`config.mk`:
```
export PLATFORM = ihp-sg13g2
export DESIGN_NAME = mac_fetch_mult
export DESIGN_NICKNAME = d
export VERILOG_FILES = /design/src/rtl/mac_fetch_mult.sv
export SDC_FILE = /design/constraint.sdc
export NUM_CORES = 2
export LEC_CHECK = 0
export BUFFER_PORTS_ARGS = -buffer_cell sg13g2_buf_1
export CORE_AREA = 25 25 596 599
export DETAILED_ROUTE_END_ITERATION = 10
export DIE_AREA = 0 0 621 624
export PLACE_DENSITY = 0.51
export REMOVE_ABC_BUFFERS = 1
export SKIP_CTS_REPAIR_TIMING = 1
export SYNTH_ARGS = -nofsm -noshare
export SYNTH_HDL_FRONTEND = slang
export SYNTH_SLANG_ARGS = --single-unit
```
`constraint.sdc`:
```
create_clock -name clk -period 4.6 [get_ports clk]
set_input_delay 0.23 -clock clk [delete_from_list [all_inputs] [get_ports clk]]
set_output_delay 0.23 -clock clk [all_outputs]
set_load 0.02 [all_outputs]
```
`src/rtl/mac_fetch_mult.sv`:
```
// Operand fetch + multiply stage: walks (i,j,k) over C = A*B, reads both SRAMs,
// and emits registered products with cycle-aligned index tags. Optional issue stall via MAC_FETCH_STALL_EN.
module mac_fetch_mult #(
    parameter int M                      = 4,
    parameter int K                      = 4,
    parameter int N                      = 4,
    parameter int DATA_WIDTH_INIT_MATRIX = 32
) (
    input  logic                                  clk,
    input  logic                                  resetn,
    input  logic                                  start,
`ifdef MAC_FETCH_STALL_EN
    input  logic                                  stall,
`endif
    output logic                                  busy,
    output logic                                  done,
    output logic                                  matrix_a_re,
    output logic                                  matrix_b_re,
    output logic [$clog2(M)-1:0]                  matrix_a_row_addr,
    output logic [$clog2(K)-1:0]                  matrix_a_col_addr,
    output logic [$clog2(K)-1:0]                  matrix_b_row_addr,
    output logic [$clog2(N)-1:0]                  matrix_b_col_addr,
    input  logic [DATA_WIDTH_INIT_MATRIX-1:0]     matrix_a_rdata,
    input  logic [DATA_WIDTH_INIT_MATRIX-1:0]     matrix_b_rdata,
    output logic [2*DATA_WIDTH_INIT_MATRIX-1:0]   product_reg,
    output logic [$clog2(M)-1:0]                  matrix_a_row_addr_counter_reg,
    output logic [$clog2(K)-1:0]                  matrix_a_col_addr_counter_reg,
    output logic [$clog2(K)-1:0]                  matrix_b_row_addr_counter_reg,
    output logic [$clog2(N)-1:0]                  matrix_b_col_addr_counter_reg,
    output logic                                  mult_done_reg
);

    localparam int W      = DATA_WIDTH_INIT_MATRIX;
    localparam int IW     = $clog2(M);
    localparam int KW     = $clog2(K);
    localparam int JW     = $clog2(N);
    localparam int STAGES = 2;

    typedef enum logic [1:0] {IDLE, ISSUE, DRAIN} state_t;

    typedef struct packed {
        logic [IW-1:0] i;
        logic [JW-1:0] j;
        logic [KW-1:0] k;
    } tag_t;

    state_t state_q, state_d;
    logic   stall_i;

`ifdef MAC_FETCH_STALL_EN
    assign stall_i = stall;
`else
    assign stall_i = 1'b0;
`endif

    logic [IW-1:0] i_q;
    logic [JW-1:0] j_q;
    logic [KW-1:0] k_q;
    logic          issue, i_last, j_last, k_last, last_issue;

    assign issue      = (state_q == ISSUE) && !stall_i;
    assign i_last     = (i_q == IW'(M - 1));
    assign j_last     = (j_q == JW'(N - 1));
    assign k_last     = (k_q == KW'(K - 1));
    assign last_issue = issue && i_last && j_last && k_last;

    always_ff @(posedge clk or negedge resetn) begin
        if (!resetn) state_q <= IDLE;
        else         state_q <= state_d;
    end

    always_comb begin
        state_d = state_q;
        case (state_q)
            IDLE:    if (start)      state_d = ISSUE;
            ISSUE:   if (last_issue) state_d = DRAIN;
            DRAIN:   if (done)       state_d = IDLE;
            default:                 state_d = IDLE;
        endcase
    end

    // k innermost, then j, then i; the final carry returns all three to 0
    always_ff @(posedge clk or negedge resetn) begin
        if (!resetn) begin
            i_q <= '0;
            j_q <= '0;
            k_q <= '0;
        end else if (state_q == IDLE) begin
            i_q <= '0;
            j_q <= '0;
            k_q <= '0;
        end else if (issue) begin
            k_q <= k_last ? '0 : k_q + KW'(1);
            if (k_last) begin
                j_q <= j_last ? '0 : j_q + JW'(1);
                if (j_last) i_q <= i_last ? '0 : i_q + IW'(1);
            end
        end
    end

    assign busy              = (state_q != IDLE);
    assign matrix_a_re       = issue;
    assign matrix_b_re       = issue;
    assign matrix_a_row_addr = i_q;
    assign matrix_a_col_addr = k_q;
    assign matrix_b_row_addr = k_q;
    assign matrix_b_col_addr = j_q;

    // [0]: read in flight at SRAM, [1]: operands registered, [2]: product presented
    logic [STAGES:0] vld_pipe, last_pipe;
    tag_t            tag0, tag1, tag2;
    logic [W-1:0]    a_q, b_q;

    always_ff @(posedge clk or negedge resetn) begin
        if (!resetn) begin
            vld_pipe    <= '0;
            last_pipe   <= '0;
            tag0        <= '0;
            tag1        <= '0;
            tag2        <= '0;
            a_q         <= '0;
            b_q         <= '0;
            product_reg <= '0;
        end else begin
            vld_pipe  <= {vld_pipe[STAGES-1:0], issue};
            last_pipe <= {last_pipe[STAGES-1:0], last_issue};
            tag0      <= '{i: i_q, j: j_q, k: k_q};
            tag1      <= tag0;
            a_q       <= matrix_a_rdata;
            b_q       <= matrix_b_rdata;
            // bubbles are zeroed so downstream never sees a stale k==K-1
            if (vld_pipe[1]) begin
                product_reg <= {{W{1'b0}}, a_q} * {{W{1'b0}}, b_q};
                tag2        <= tag1;
            end else begin
                product_reg <= '0;
                tag2        <= '0;
            end
        end
    end

    assign mult_done_reg                 = vld_pipe[STAGES];
    assign done                          = last_pipe[STAGES];
    assign matrix_a_row_addr_counter_reg = tag2.i;
    assign matrix_a_col_addr_counter_reg = tag2.k;
    assign matrix_b_row_addr_counter_reg = tag2.k;
    assign matrix_b_col_addr_counter_reg = tag2.j;

endmodule

```
==> metrics.log <==
INFO  metric detailedRoute.firstPassIterationCount = 7
INFO  metric area_growth = 24.7%
INFO  metric critical-path-max-stage-delay = 290 ps
INFO  metric largest_register_ff_count = 64
INFO  metric syn_area_per_cell = 11.4 sq um
INFO  metric cts-htree-levels = 5
INFO  metric register_area = 7850 sq um
INFO  metric yosysSeqAreaShare = 0.0806
INFO  metric cp_top_family = XOR/XNOR gates
INFO  metric antenna_cells_inserted = 0
INFO  metric status = finished, violations left
INFO  metric route.antenna.remaining_nets = 0
INFO  metric ioPinCount = 152
INFO  metric global_route.usage.total = 0.0866
INFO  metric yosys_register_bits = 160
INFO  metric clock_latency = 370 ps
INFO  metric drcViolationCount = 0
INFO  metric critPathRequiredTime = 4840 ps
INFO  metric fin_crit = 5100 ps
INFO  metric globalRouteOverflowTotal = 0
INFO  metric cts.sink_count = 160
INFO  metric netlist_area = 97,200 sq um
INFO  metric critPathKind = flop to flop
INFO  metric routedWlPerCell = 23.6 um
INFO  metric antenna_violations_before_repair = 6
INFO  metric drive_above_1_share = 0.0829
INFO  metric clkTransAtPathRegs = 20 ps
INFO  metric post_synth_most_frequent_cells = nand2_1 (1,525), xnor2_1 (1,384), o21ai_1 (831)
INFO  metric finish.net_count = 11,500
INFO  metric rsz0062_at_grt = true
INFO  metric netlist_top_cells_area = xnor2_1 (21%), nand2_1 (11%), dfrbpq_1 (8.1%), o21ai_1 (7.8%), xor2_1 (7.0%)
INFO  metric worst_setup_path_start_kind = flop
INFO  metric tap-cell-count = 0
INFO  metric clockBufferDepth = 3
INFO  metric place.port_buffers = 151
INFO  metric timing.final.setup_violations = 33
INFO  metric die-height = 624 um
INFO  metric yosys_warnings = 1
INFO  metric cp_common_cell = xnor2_1
INFO  metric grt_pass1_vias = 60,100
INFO  metric global_placement_routability_congestion = 0.505
INFO  metric post-synth-top-area-cell = xnor2_1
INFO  metric detail_routed_via_count_per_cell = 5.57
INFO  metric max-cap-violations = 0
INFO  metric synthCells = 8,565
INFO  metric critical_path_fanouts_max = 8
INFO  metric num_vias = 63,700
INFO  metric chipWidth = 621 um
INFO  metric crit_path_end_kind = flop
INFO  metric multi_input_comb_area = 75,500 sq um
INFO  metric worstPathArrival = 5350 ps
INFO  metric cts-buffers-inserted = 49
INFO  metric clock_tree.root_cell = buf_16
INFO  metric rows = 151
INFO  metric synthDominantCellAreaShare = 0.207
INFO  metric drt_iter0_drc = 3,613
INFO  metric fin_crit_sh = 1.11
INFO  metric finalHoldWorstSlack = 70.2 ps
INFO  metric timing.fmax = 196 MHz
INFO  metric report.final.hold_viol_count = 0
INFO  metric worst_clock_skew_on_the_final_layout = 50.9 ps
INFO  metric floorplan.initialDensity = 0.299
INFO  metric cts_tree = built
INFO  metric dieArea = 388,000 sq um
INFO  metric filler_cell_count = 21,900
INFO  metric hold_class = input port to flop
INFO  metric grt_pass1_wl = 402,000 um
INFO  metric critPathSlowestCell = nor4_2
INFO  metric max_slew.worst_pin.slew = 420 ps
INFO  metric grt_start_max_net_pins = 17
INFO  metric postLayoutSetupSlackWorst = -505 ps
INFO  metric core-area = 325,000 sq um
INFO  metric drv_slew = 0
INFO  metric fanout_violations = 1
INFO  metric yosysMostFrequentCell = nand2_1
INFO  metric route.final.wire_length = 269,000 um
INFO  metric violations_in_the_final_reports = max-fanout violations, negative setup slack
INFO  metric worst-path-buf-inv = 8
INFO  metric top_ff_cell_synth = dfrbpq_1
INFO  metric slew_headroom = 0.832
INFO  metric synth_cell_types = 37
INFO  metric detailedPlacementHpwl = 233,000 um
area by class of cell:
type,count,share of cell area
Clock buffer,49,0.0183
Inverter,184,0.00827
Multi-Input combinational cell,7197,0.623
Sequential cell,160,0.0648
Timing Repair Buffer,3832,0.286
placed cells by master, fill, tap and decap left out, types with 62 or more instances in the layout:
cell type      instances
nor3_1                82
a22oi_1              231
dfrbpq_1             151
buf_1               3041
inv_1                183
nand2_1             1493
nand3_1              162
a21o_1               209
buf_8                200
and3_1                78
o21ai_1              831
and2_1               246
nor2b_1              128
dlygate4sd3_1         64
nand4_1              239
xnor2_1             1384
nand2b_1             158
nor2_1               491
a21oi_1              401
buf_2                396
buf_16                93
xor2_1               466
a21oi_2               62
buf_4                 87
or2_1                217
routing by layer:
layer / up-vias / wire length [um] / share of wire / track usage
Metal2: 28100 / 141000 / 0.52 / 0.212
Metal5: - / 42 / 0.00016 / 0
Metal3: 1866 / 114000 / 0.42 / 0.137
Metal4: 10 / 15000 / 0.056 / 0.00518
Metal1: 33700 / - / - / -
logic make-up after synthesis:
| group | synth area share |
|---|---|
| AO/OA/AOI/OAI | 0.183 |
| XOR/XNOR | 0.276 |
| buffers and inverters | 0.149 |
| flip-flops | 0.0806 |
| multiplexers | 0.00691 |
| AND/OR/NAND/NOR | 0.304 |
worst paths after layout:
| kind | cells after the start | end | start | slack, ps |
|---|---|---|---|---|
| max reg2reg | 38 | product_reg[62] | b_q[4] | -500 |
| min in group asynchronous | 2 | product_reg[27] | resetn | 520 |
| min | 1 | b_q[4] | matrix_b_rdata[4] | 70 |
| max | 38 | product_reg[62] | b_q[4] | -500 |
| max in group asynchronous | 5 | a_q[3] | resetn | 3020 |
| min reg2reg | 0 | last_pipe[1] | last_pipe[0] | 190 |
through the flow:
stage	cell area, sq um	instances	worst slack (ps)	util	setup TNS (ps)
6_report	121000	11400	-505	0.373	-7870
5_1_grt	121000	11400	-841	0.373	-20930
4_1_cts	117000	11100	-1260	0.360	-23000
3_5_place_dp	115000	11100	-1310	0.353	-22990
3_3_place_gp	115000	11100	-1200	0.353	-18070
2_1_floorplan	83800	7541	-675	-	-10230
Power is left out: the tool's default activity adds up to more than one toggle a clock period on the data nets, which glitch-free logic cannot reach.
